File: src/rtl/opennic_pkg.sv
// Shared constants, enums and header field accessors for the opennic_shell packet processor.
package opennic_pkg;
  localparam int unsigned OFF_ETYPE  = 12;
  localparam int unsigned OFF_INNER  = 16;
  localparam int unsigned OFF_PROTO  = 27;
  localparam int unsigned OFF_DPORT  = 40;
  localparam int unsigned OFF_KEY    = 46;
  localparam int unsigned OFF_IDX    = 48;
  localparam int unsigned OFF_OP     = 49;
  localparam int unsigned OFF_A      = 48;
  localparam int unsigned OFF_B      = 52;
  localparam int unsigned OFF_RES    = 56;
  localparam int unsigned RES_END    = 60;

  localparam logic [15:0] ETH_VLAN = 16'h8100;
  localparam logic [15:0] ETH_IPV4 = 16'h0800;
  localparam logic [7:0]  IP_UDP   = 8'h11;

  typedef enum logic [1:0] {OP_NOP = 2'd0, OP_ADD = 2'd1, OP_SUB = 2'd2} op_e;
  typedef enum logic {ST_FIRST, ST_BODY} parse_e;
  typedef enum logic [1:0] {CLS_PASS, CLS_CTRL, CLS_DATA} cls_e;

  // Header fields are big-endian; byte k sits at bits [8k+7:8k].
  function automatic logic [7:0] get8(logic [511:0] d, int unsigned off);
    return d[8*off +: 8];
  endfunction

  function automatic logic [15:0] get16(logic [511:0] d, int unsigned off);
    return {d[8*off +: 8], d[8*(off+1) +: 8]};
  endfunction

  function automatic logic [31:0] get32(logic [511:0] d, int unsigned off);
    return {get16(d, off), get16(d, off + 2)};
  endfunction
endpackage

File: src/rtl/opennic_shell_if.sv
// AXI-Stream bundle with QDMA/CMAC sideband fields; the DUT drives master and consumes slave.
interface opennic_shell_if #(parameter int unsigned DATA_W = 512);
  logic [DATA_W-1:0]   tdata;
  logic [DATA_W/8-1:0] tkeep;
  logic                tvalid;
  logic                tready;
  logic                tlast;
  logic [5:0]          tuser_mty;
  logic                tuser_err;
  logic                tuser_zero_byte;
  logic [31:0]         tuser_mdata;
  logic [10:0]         tuser_qid;
  logic [2:0]          tuser_port_id;
  logic [31:0]         tcrc;

  modport master (
    output tdata, tkeep, tvalid, tlast, tuser_mty, tuser_err, tuser_zero_byte,
           tuser_mdata, tuser_qid, tuser_port_id, tcrc,
    input  tready
  );
  modport slave (
    input  tdata, tkeep, tvalid, tlast, tuser_mty, tuser_err, tuser_zero_byte,
           tuser_mdata, tuser_qid, tuser_port_id, tcrc,
    output tready
  );
endinterface

File: src/rtl/opennic_op_table.sv
// Register CAM mapping 16-bit keys to ALU ops; lowest matching valid index wins.
module opennic_op_table
  import opennic_pkg::*;
#(
  parameter int unsigned TBL_DEPTH = 8,
  parameter int unsigned IDX_W     = (TBL_DEPTH > 1) ? $clog2(TBL_DEPTH) : 1
) (
  input  logic             clk,
  input  logic             rst,
  input  logic             wr_en,
  input  logic [IDX_W-1:0] wr_idx,
  input  logic [15:0]      wr_key,
  input  logic [1:0]       wr_op,
  input  logic [15:0]      lk_key,
  output logic             hit,
  output op_e              op
);
  logic [15:0]          key_q [TBL_DEPTH];
  logic [1:0]           op_q  [TBL_DEPTH];
  logic [TBL_DEPTH-1:0] vld_q;

  always_ff @(posedge clk or posedge rst) begin
    if (rst) begin
      vld_q <= '0;
      for (int unsigned i = 0; i < TBL_DEPTH; i++) begin
        key_q[i] <= '0;
        op_q[i]  <= '0;
      end
    end else if (wr_en) begin
      vld_q[wr_idx] <= 1'b1;
      key_q[wr_idx] <= wr_key;
      op_q[wr_idx]  <= wr_op;
    end
  end

  always_comb begin
    hit = 1'b0;
    op  = OP_NOP;
    for (int unsigned i = 0; i < TBL_DEPTH; i++) begin
      if (!hit && vld_q[i] && key_q[i] == lk_key) begin
        hit = 1'b1;
        op  = op_e'(op_q[i]);
      end
    end
  end
endmodule

File: src/rtl/opennic_shell.sv
// H2C-to-CMAC stream processor: absorbs table-programming packets, applies keyed ALU ops to data packets.
module opennic_shell
  import opennic_pkg::*;
#(
  parameter int unsigned DATA_W    = 512,
  parameter int unsigned TBL_DEPTH = 8,
  parameter logic [15:0] CTRL_PORT = 16'hF1F2
) (
  input  logic                   clk,
  input  logic                   aresetn,
  input  logic                   axis_aclk,
  opennic_shell_if.slave         s_axis_qdma_h2c_sim,
  opennic_shell_if.master        m_axis_cmac_tx_sim
);
  localparam int unsigned KEEP_W = DATA_W / 8;
  localparam int unsigned IDX_W  = (TBL_DEPTH > 1) ? $clog2(TBL_DEPTH) : 1;

  logic              rst;
  logic [DATA_W-1:0] in_data;
  logic              in_fire, s_ready;
  parse_e            state, state_n;
  cls_e              cls_q, cls_n, cls_first, cls_cur;
  logic              hdr_ok, short_first, do_mod, drop, wr_en, hit;
  op_e               op;
  logic [31:0]       a, b, res;
  logic [DATA_W-1:0] mod_data;
  logic [KEEP_W-1:0] keep_in;
  logic [IDX_W-1:0]  wr_idx;

  logic              s1_valid, s1_last, s2_valid, s2_last, s2_load, s1_adv;
  logic [DATA_W-1:0] s1_data, s2_data;
  logic [KEEP_W-1:0] s1_keep, s2_keep;

  assign rst     = aresetn;
  assign in_data = s_axis_qdma_h2c_sim.tdata;
  assign in_fire = s_axis_qdma_h2c_sim.tvalid && s_ready;

  assign hdr_ok    = get16(in_data, OFF_ETYPE) == ETH_VLAN && get16(in_data, OFF_INNER) == ETH_IPV4
                     && get8(in_data, OFF_PROTO) == IP_UDP;
  assign cls_first = !hdr_ok ? CLS_PASS :
                     (get16(in_data, OFF_DPORT) == CTRL_PORT) ? CLS_CTRL : CLS_DATA;
  assign cls_cur   = (state == ST_FIRST) ? cls_first : cls_q;
  assign drop      = (cls_cur == CLS_CTRL);

  always_ff @(posedge clk or posedge rst) begin
    if (rst) begin
      state <= ST_FIRST;
      cls_q <= CLS_PASS;
    end else begin
      state <= state_n;
      cls_q <= cls_n;
    end
  end

  always_comb begin
    state_n = state;
    cls_n   = cls_q;
    if (in_fire) begin
      unique case (state)
        ST_FIRST: begin
          cls_n = cls_first;
          if (!s_axis_qdma_h2c_sim.tlast) state_n = ST_BODY;
        end
        ST_BODY: if (s_axis_qdma_h2c_sim.tlast) state_n = ST_FIRST;
      endcase
    end
  end

  assign wr_en  = in_fire && state == ST_FIRST && cls_first == CLS_CTRL;
  assign wr_idx = IDX_W'((32'(get8(in_data, OFF_IDX) & 8'h07)) % TBL_DEPTH);

  opennic_op_table #(.TBL_DEPTH(TBL_DEPTH), .IDX_W(IDX_W)) u_table (
    .clk    (clk),
    .rst    (rst),
    .wr_en  (wr_en),
    .wr_idx (wr_idx),
    .wr_key (get16(in_data, OFF_KEY)),
    .wr_op  (get8(in_data, OFF_OP) & 8'h03),
    .lk_key (get16(in_data, OFF_KEY)),
    .hit    (hit),
    .op     (op)
  );

  // A single-beat frame too short to hold the result field is forwarded untouched.
  assign short_first = s_axis_qdma_h2c_sim.tlast
                       && (KEEP_W - 32'(s_axis_qdma_h2c_sim.tuser_mty)) < RES_END;
  assign a      = get32(in_data, OFF_A);
  assign b      = get32(in_data, OFF_B);
  assign res    = (op == OP_SUB) ? a - b : a + b;
  assign do_mod = state == ST_FIRST && cls_first == CLS_DATA && hit && !short_first
                  && (op == OP_ADD || op == OP_SUB);

  always_comb begin
    mod_data = in_data;
    if (do_mod) begin
      for (int unsigned i = 0; i < 4; i++) mod_data[8*(OFF_RES+i) +: 8] = res[8*(3-i) +: 8];
    end
  end

  assign keep_in = s_axis_qdma_h2c_sim.tlast ? ({KEEP_W{1'b1}} >> s_axis_qdma_h2c_sim.tuser_mty)
                                             : {KEEP_W{1'b1}};

  assign s2_load = !s2_valid || m_axis_cmac_tx_sim.tready;
  assign s1_adv  = s1_valid && s2_load;
  assign s_ready = !s1_valid || s1_adv;

  // Control beats are accepted but never enter stage 1.
  always_ff @(posedge clk or posedge rst) begin
    if (rst) begin
      s1_valid <= 1'b0;
      s1_last  <= 1'b0;
      s1_data  <= '0;
      s1_keep  <= '0;
      s2_valid <= 1'b0;
      s2_last  <= 1'b0;
      s2_data  <= '0;
      s2_keep  <= '0;
    end else begin
      if (s_ready) begin
        s1_valid <= in_fire && !drop;
        if (in_fire) begin
          s1_data <= mod_data;
          s1_keep <= keep_in;
          s1_last <= s_axis_qdma_h2c_sim.tlast;
        end
      end
      if (s2_load) begin
        s2_valid <= s1_valid;
        if (s1_valid) begin
          s2_data <= s1_data;
          s2_keep <= s1_keep;
          s2_last <= s1_last;
        end
      end
    end
  end

  assign s_axis_qdma_h2c_sim.tready       = s_ready;
  assign m_axis_cmac_tx_sim.tdata         = s2_data;
  assign m_axis_cmac_tx_sim.tkeep         = s2_keep;
  assign m_axis_cmac_tx_sim.tvalid        = s2_valid;
  assign m_axis_cmac_tx_sim.tlast         = s2_last;
  assign m_axis_cmac_tx_sim.tuser_err     = 1'b0;
  assign m_axis_cmac_tx_sim.tuser_mty     = '0;
  assign m_axis_cmac_tx_sim.tuser_zero_byte = 1'b0;
  assign m_axis_cmac_tx_sim.tuser_mdata   = '0;
  assign m_axis_cmac_tx_sim.tuser_qid     = '0;
  assign m_axis_cmac_tx_sim.tuser_port_id = '0;
  assign m_axis_cmac_tx_sim.tcrc          = '0;
endmodule

File: src/flat_wrapper.sv
// flat-port wrapper written by rule: the top's interface ports become plain ports
module opennic_shell_flat import opennic_pkg::*;
#(
  parameter int unsigned DATA_W    = 512,
  parameter int unsigned TBL_DEPTH = 8,
  parameter logic [15:0] CTRL_PORT = 16'hF1F2
)
  (clk, aresetn, axis_aclk, s_axis_qdma_h2c_sim_tdata, s_axis_qdma_h2c_sim_tkeep, s_axis_qdma_h2c_sim_tvalid, s_axis_qdma_h2c_sim_tlast, s_axis_qdma_h2c_sim_tuser_mty, s_axis_qdma_h2c_sim_tuser_err, s_axis_qdma_h2c_sim_tuser_zero_byte, s_axis_qdma_h2c_sim_tuser_mdata, s_axis_qdma_h2c_sim_tuser_qid, s_axis_qdma_h2c_sim_tuser_port_id, s_axis_qdma_h2c_sim_tcrc, s_axis_qdma_h2c_sim_tready, m_axis_cmac_tx_sim_tdata, m_axis_cmac_tx_sim_tkeep, m_axis_cmac_tx_sim_tvalid, m_axis_cmac_tx_sim_tlast, m_axis_cmac_tx_sim_tuser_mty, m_axis_cmac_tx_sim_tuser_err, m_axis_cmac_tx_sim_tuser_zero_byte, m_axis_cmac_tx_sim_tuser_mdata, m_axis_cmac_tx_sim_tuser_qid, m_axis_cmac_tx_sim_tuser_port_id, m_axis_cmac_tx_sim_tcrc, m_axis_cmac_tx_sim_tready);
  opennic_shell_if #(.DATA_W(DATA_W)) s_axis_qdma_h2c_sim_i ();
  opennic_shell_if #(.DATA_W(DATA_W)) m_axis_cmac_tx_sim_i ();
  input  logic clk;
  input  logic aresetn;
  input  logic axis_aclk;
  input wire logic [$bits(s_axis_qdma_h2c_sim_i.tdata)-1:0] s_axis_qdma_h2c_sim_tdata;
  input wire logic [$bits(s_axis_qdma_h2c_sim_i.tkeep)-1:0] s_axis_qdma_h2c_sim_tkeep;
  input wire logic [$bits(s_axis_qdma_h2c_sim_i.tvalid)-1:0] s_axis_qdma_h2c_sim_tvalid;
  input wire logic [$bits(s_axis_qdma_h2c_sim_i.tlast)-1:0] s_axis_qdma_h2c_sim_tlast;
  input wire logic [$bits(s_axis_qdma_h2c_sim_i.tuser_mty)-1:0] s_axis_qdma_h2c_sim_tuser_mty;
  input wire logic [$bits(s_axis_qdma_h2c_sim_i.tuser_err)-1:0] s_axis_qdma_h2c_sim_tuser_err;
  input wire logic [$bits(s_axis_qdma_h2c_sim_i.tuser_zero_byte)-1:0] s_axis_qdma_h2c_sim_tuser_zero_byte;
  input wire logic [$bits(s_axis_qdma_h2c_sim_i.tuser_mdata)-1:0] s_axis_qdma_h2c_sim_tuser_mdata;
  input wire logic [$bits(s_axis_qdma_h2c_sim_i.tuser_qid)-1:0] s_axis_qdma_h2c_sim_tuser_qid;
  input wire logic [$bits(s_axis_qdma_h2c_sim_i.tuser_port_id)-1:0] s_axis_qdma_h2c_sim_tuser_port_id;
  input wire logic [$bits(s_axis_qdma_h2c_sim_i.tcrc)-1:0] s_axis_qdma_h2c_sim_tcrc;
  output wire logic [$bits(s_axis_qdma_h2c_sim_i.tready)-1:0] s_axis_qdma_h2c_sim_tready;
  output wire logic [$bits(m_axis_cmac_tx_sim_i.tdata)-1:0] m_axis_cmac_tx_sim_tdata;
  output wire logic [$bits(m_axis_cmac_tx_sim_i.tkeep)-1:0] m_axis_cmac_tx_sim_tkeep;
  output wire logic [$bits(m_axis_cmac_tx_sim_i.tvalid)-1:0] m_axis_cmac_tx_sim_tvalid;
  output wire logic [$bits(m_axis_cmac_tx_sim_i.tlast)-1:0] m_axis_cmac_tx_sim_tlast;
  output wire logic [$bits(m_axis_cmac_tx_sim_i.tuser_mty)-1:0] m_axis_cmac_tx_sim_tuser_mty;
  output wire logic [$bits(m_axis_cmac_tx_sim_i.tuser_err)-1:0] m_axis_cmac_tx_sim_tuser_err;
  output wire logic [$bits(m_axis_cmac_tx_sim_i.tuser_zero_byte)-1:0] m_axis_cmac_tx_sim_tuser_zero_byte;
  output wire logic [$bits(m_axis_cmac_tx_sim_i.tuser_mdata)-1:0] m_axis_cmac_tx_sim_tuser_mdata;
  output wire logic [$bits(m_axis_cmac_tx_sim_i.tuser_qid)-1:0] m_axis_cmac_tx_sim_tuser_qid;
  output wire logic [$bits(m_axis_cmac_tx_sim_i.tuser_port_id)-1:0] m_axis_cmac_tx_sim_tuser_port_id;
  output wire logic [$bits(m_axis_cmac_tx_sim_i.tcrc)-1:0] m_axis_cmac_tx_sim_tcrc;
  input wire logic [$bits(m_axis_cmac_tx_sim_i.tready)-1:0] m_axis_cmac_tx_sim_tready;
  assign s_axis_qdma_h2c_sim_i.tdata = s_axis_qdma_h2c_sim_tdata;
  assign s_axis_qdma_h2c_sim_i.tkeep = s_axis_qdma_h2c_sim_tkeep;
  assign s_axis_qdma_h2c_sim_i.tvalid = s_axis_qdma_h2c_sim_tvalid;
  assign s_axis_qdma_h2c_sim_i.tlast = s_axis_qdma_h2c_sim_tlast;
  assign s_axis_qdma_h2c_sim_i.tuser_mty = s_axis_qdma_h2c_sim_tuser_mty;
  assign s_axis_qdma_h2c_sim_i.tuser_err = s_axis_qdma_h2c_sim_tuser_err;
  assign s_axis_qdma_h2c_sim_i.tuser_zero_byte = s_axis_qdma_h2c_sim_tuser_zero_byte;
  assign s_axis_qdma_h2c_sim_i.tuser_mdata = s_axis_qdma_h2c_sim_tuser_mdata;
  assign s_axis_qdma_h2c_sim_i.tuser_qid = s_axis_qdma_h2c_sim_tuser_qid;
  assign s_axis_qdma_h2c_sim_i.tuser_port_id = s_axis_qdma_h2c_sim_tuser_port_id;
  assign s_axis_qdma_h2c_sim_i.tcrc = s_axis_qdma_h2c_sim_tcrc;
  assign s_axis_qdma_h2c_sim_tready = s_axis_qdma_h2c_sim_i.tready;
  assign m_axis_cmac_tx_sim_tdata = m_axis_cmac_tx_sim_i.tdata;
  assign m_axis_cmac_tx_sim_tkeep = m_axis_cmac_tx_sim_i.tkeep;
  assign m_axis_cmac_tx_sim_tvalid = m_axis_cmac_tx_sim_i.tvalid;
  assign m_axis_cmac_tx_sim_tlast = m_axis_cmac_tx_sim_i.tlast;
  assign m_axis_cmac_tx_sim_tuser_mty = m_axis_cmac_tx_sim_i.tuser_mty;
  assign m_axis_cmac_tx_sim_tuser_err = m_axis_cmac_tx_sim_i.tuser_err;
  assign m_axis_cmac_tx_sim_tuser_zero_byte = m_axis_cmac_tx_sim_i.tuser_zero_byte;
  assign m_axis_cmac_tx_sim_tuser_mdata = m_axis_cmac_tx_sim_i.tuser_mdata;
  assign m_axis_cmac_tx_sim_tuser_qid = m_axis_cmac_tx_sim_i.tuser_qid;
  assign m_axis_cmac_tx_sim_tuser_port_id = m_axis_cmac_tx_sim_i.tuser_port_id;
  assign m_axis_cmac_tx_sim_tcrc = m_axis_cmac_tx_sim_i.tcrc;
  assign m_axis_cmac_tx_sim_i.tready = m_axis_cmac_tx_sim_tready;
  opennic_shell #(.DATA_W(DATA_W), .TBL_DEPTH(TBL_DEPTH), .CTRL_PORT(CTRL_PORT)) u_core (.clk(clk), .aresetn(aresetn), .axis_aclk(axis_aclk), .s_axis_qdma_h2c_sim(s_axis_qdma_h2c_sim_i), .m_axis_cmac_tx_sim(m_axis_cmac_tx_sim_i));
endmodule
File: config.mk
export PLATFORM = ihp-sg13g2
export DESIGN_NAME = opennic_shell_flat
export DESIGN_NICKNAME = d
export VERILOG_FILES = /design/src/rtl/opennic_pkg.sv /design/src/rtl/opennic_shell_if.sv /design/src/rtl/opennic_op_table.sv /design/src/rtl/opennic_shell.sv /design/src/flat_wrapper.sv
export SDC_FILE = /design/constraint.sdc
export NUM_CORES = 2
export LEC_CHECK = 0
export BUFFER_PORTS_ARGS = -buffer_cell sg13g2_buf_2
export CORE_MARGIN = 20
export CORE_UTILIZATION = 40
export CTS_CLUSTER_SIZE = 6
export DETAILED_ROUTE_END_ITERATION = 8
export PLACE_DENSITY = 0.69
export REMOVE_ABC_BUFFERS = 1
export SLEW_MARGIN = 30
export SYNTH_ARGS = -nofsm -noshare
export SYNTH_HDL_FRONTEND = slang
export SYNTH_SLANG_ARGS = --single-unit
File: constraint.sdc
create_clock -name clk -period 45.2 [get_ports clk]
set_clock_uncertainty 0.2 [all_clocks]
set_input_delay 4.52 -clock clk [delete_from_list [all_inputs] [get_ports clk]]
set_output_delay 4.52 -clock clk [all_outputs]
set_load 0.1 [all_outputs]
==> reports/qor.yml <==
final_layout:
  drive_gt1_frac: 0.2363
  final_cells: 5915
  nNetsFinal: 6576
  synthToLayoutAreaGrowth_pct: 22.05
worst_setup_path:
  worstPathMaxFanout: 8
  cp-end-kind: "flop"
  r2r-end: "u_core.s1_data[454]$_DFFE_PP0P_"
  reg2reg_depth: 23
  timing.rr.start: "u_core.u_table.key_q[48]$_DFFE_PP0P_"
  crit_top_cell: "a221oi_1"
  crit_path_start_kind: "input port"
  path_buf_inv: 4
  slowest_delay_ns: 0.49
  cp.arrival_ns: 10.32
  rrSetupSlack_ns: 39.37
  path_class: "input port to flop"
  critical_path.top_delay_family: "compound AO/OA/AOI/OAI gates"
  crit_path_top_delay_cell: "a221oi_1"
  cp.required_ns: 45.31
global_routing:
  grt_antenna_before_repair: 4
  first_global_vias: 41550
  grt_pass1_wl_mm: 361.2
  overflow: 0
  grt_max_degree: 17
  track_usage: 0.1056
routing:
  drcViolationCount: 0
  antenna_left: 0
  wire_per_inst_um: 43.53
  vias: 38470
  first_pass_iters: 5
  routed_wirelength_mm: 257.5
  drt-initial-drc-count: 1929
  avgViaCountPerCell: 6.504
placed_design:
  gp_congestion: 0.6780
  place_ws_ns: 34.59
  port_buffers: 1101
  placed_cells: 5638
  dp_hpwl_mm: 209.7
flow_run:
  maxCapViolCount: 0
power:
  leakagePower_nw: 9323
  sequentialPowerShare: 0.472
  clkPwrFrac: 0.317
  power_density_nw_per_um2: 31.54
  power.internal_w: 0.002896
  ir_drop_v: 0.0004868
  power_frac_comb: 0.211
  sw_frac_of_total: 0.2760
  p_switching_w: 0.001107
clocking:
  cts_root_buf: "buf_16"
  postCtsResizedCells: 0
  cts_tree: "built"
  cts_setup_buffers: 0
  clock_latency_ns: 0.44
  cts_hold_buf: 0
  clock_sinks: 1311
  clockBufferDepth: 4
  cts-buffers-inserted: 268
  cts_max_level: 5
  clk_pin_slew_ns: 0.02
timing:
  tns_ns: 0
  drv_fanout: 1
  setup_slack_ns: 34.99
  rsz0062_at_grt: "no"
  maxSlewViolCount: 0
  max_freq_mhz: 97.93
  finalCriticalPeriod_ns: 10.21
  tightest_slew_ns: 0.7517
  relSlewSlack: 0.7002
  period_share: 0.2259
  timing.final.hold_violations: 0
  setup_viol: 0
status:
  status: "complete, but fails checks"
  violations: "fanout limit"
synthesis:
  synth_cells: 4378
  synth.top_cells.by_area: "dfrbpq_1 62%, mux2_1 21%, buf_1 2.7%"
  synth_top_area_cell: "dfrbpq_1"
  yosys.area.top_type_share: 0.6160
  ys_seq_elements: 1311
  seq_area_frac_synth: 0.6160
  yosys.cell_types.count: 36
  syn_area_um2: 104300
  synth.avg_cell_area_um2: 23.81
  ys_warn_count: 1
die:
  ios: 1333
  tapCellCount: 0
  std_cell_rows: 134
  core_um2: 258400
  initial_core_util: 0.4034
  fp.dieH_um: 550.5
  dieArea_um2: 303100
  die_x_um: 550.5
min_path:
  whs_path_depth: 2
  hp-start: "u_core.m_axis_cmac_tx_sim.tkeep[48]$_DFFE_PP0P_"
  whs_endpoint: "u_core.m_axis_cmac_tx_sim.tkeep[48]$_DFFE_PP0P_"
  worstHoldPathType: "flop to flop"
[layer usage]
metal   global-route usage  wire [µm]  part of all wire  up-vias
Metal5           0.0001664        237           0.00092        -
Metal3              0.1900     128500              0.50      688
Metal1                   -          -                 -    19260
Metal4            0.002173       5461             0.021       14
Metal2              0.2335     123300              0.48    18500
[worst min-delay path: cells and delay by family (launching register included)]
family             cells  cell delay, ns
AOI/OAI and AO/OA      1            0.04
and+or+nand+nor        1            0.03
DFF                    1            0.17
[registers in the layout, summed over array words and instances, names as in the netlist, 2 cells and up]
signal	flops
u_core.m_axis_cmac_tx_sim.tdata	512
u_core.u_table.vld_q	8
u_core.u_table.key_q	128
u_core.m_axis_cmac_tx_sim.tkeep	64
u_core.cls_q	2
u_core.s1_keep	64
u_core.s1_data	512
u_core.u_table.op_q	16
[cell usage in the layout, fill, tap and decap left out, types with 35 or more instances in the layout]
master	instances
mux2_1	1228
nor2_1	112
nand2_1	177
xnor2_1	172
nand3_1	70
nor3_1	53
dfrbpq_1	1311
inv_1	71
a22oi_1	35
a21oi_1	80
buf_16	273
tielo	86
xor2_1	53
o21ai_1	223
buf_2	1101
nand4_1	60
buf_1	528
[cell type report]
type	count	area, µm²
Antenna cell	2	10.89
Multi-Input combinational cell	2542	35800
Fill cell	13550	131200
Tie cell	86	624.2
Clock inverter	2	12.70
Timing Repair Buffer	1629	13820
Sequential cell	1311	64220
Inverter	70	381.0
Clock buffer	273	12380
[power groups by stage]
| stage | clock network [W] | registers [W] | logic (W) |
|---|---|---|---|
| 3_5_place_dp | 0 | 0.00190 | 0.000846 |
| 4_1_cts | 0.00127 | 0.00189 | 0.000849 |
| 6_report | 0.00127 | 0.00189 | 0.000848 |
| 2_1_floorplan | 0 | 0.00247 | 0.000473 |
| 3_3_place_gp | 0 | 0.00190 | 0.000843 |
| 5_1_grt | 0.00131 | 0.00191 | 0.000877 |
[metrics by stage]
step / util / cell area, µm² / power, W / hold WS, ns
detailed placement: 0.4444 / 114800 / 0.002746 / 0.07499
finish: 0.4924 / 127300 / 0.004013 / 0.07739
CTS: 0.4923 / 127200 / 0.004011 / 0.01750
global route: 0.4924 / 127200 / 0.004096 / 0.06669
global placement: 0.4444 / 114800 / 0.002739 / 0.07260
floorplan: - / 101000 / 0.002940 / 0.06225
[Yosys cell counts, drive strengths merged]
cell type,number
nor3,57
nor2b,20
a21o,29
buf,454
a21oi,82
xor2,53
nand2,184
nand4,60
tielo,1
and2,32
or4,5
or3,9
nand3,70
inv,70
dfrbpq,1311
nor2,112
nor4,29
nand3b,16
and4,15
or2,32
nand2b,31
mux2,1228
a22oi,35
xnor2,172
a221oi,26
o21ai,223
and3,22
[logic make-up after synthesis]
family          Yosys count  synth area share
mux                    1228            0.2137
buf+inv                 524           0.04058
flops                  1311            0.6160
compound gates          395           0.03744
other cells               1        0.00006961
simple gates            694           0.06087
xor+xnor                225           0.03132
[worst max-delay path by stage]
stage                                   startpoint                               to  slack [ns]  cells after the start
global placement    s_axis_qdma_h2c_sim_tdata[370]  u_core.s1_data[455]$_DFFE_PP0P_       34.75                     26
finish              s_axis_qdma_h2c_sim_tdata[383]  u_core.s1_data[454]$_DFFE_PP0P_       34.99                     26
floorplan                                  aresetn      u_core.cls_q[0]$_DFFE_PP0P_       18.34                      1
detailed placement  s_axis_qdma_h2c_sim_tdata[383]  u_core.s1_data[454]$_DFFE_PP0P_       34.59                     26
CTS                 s_axis_qdma_h2c_sim_tdata[383]  u_core.s1_data[454]$_DFFE_PP0P_       35.10                     26
global route        s_axis_qdma_h2c_sim_tdata[381]  u_core.s1_data[455]$_DFFE_PP0P_       34.70                     26
Power figures use the tool's default switching activity.
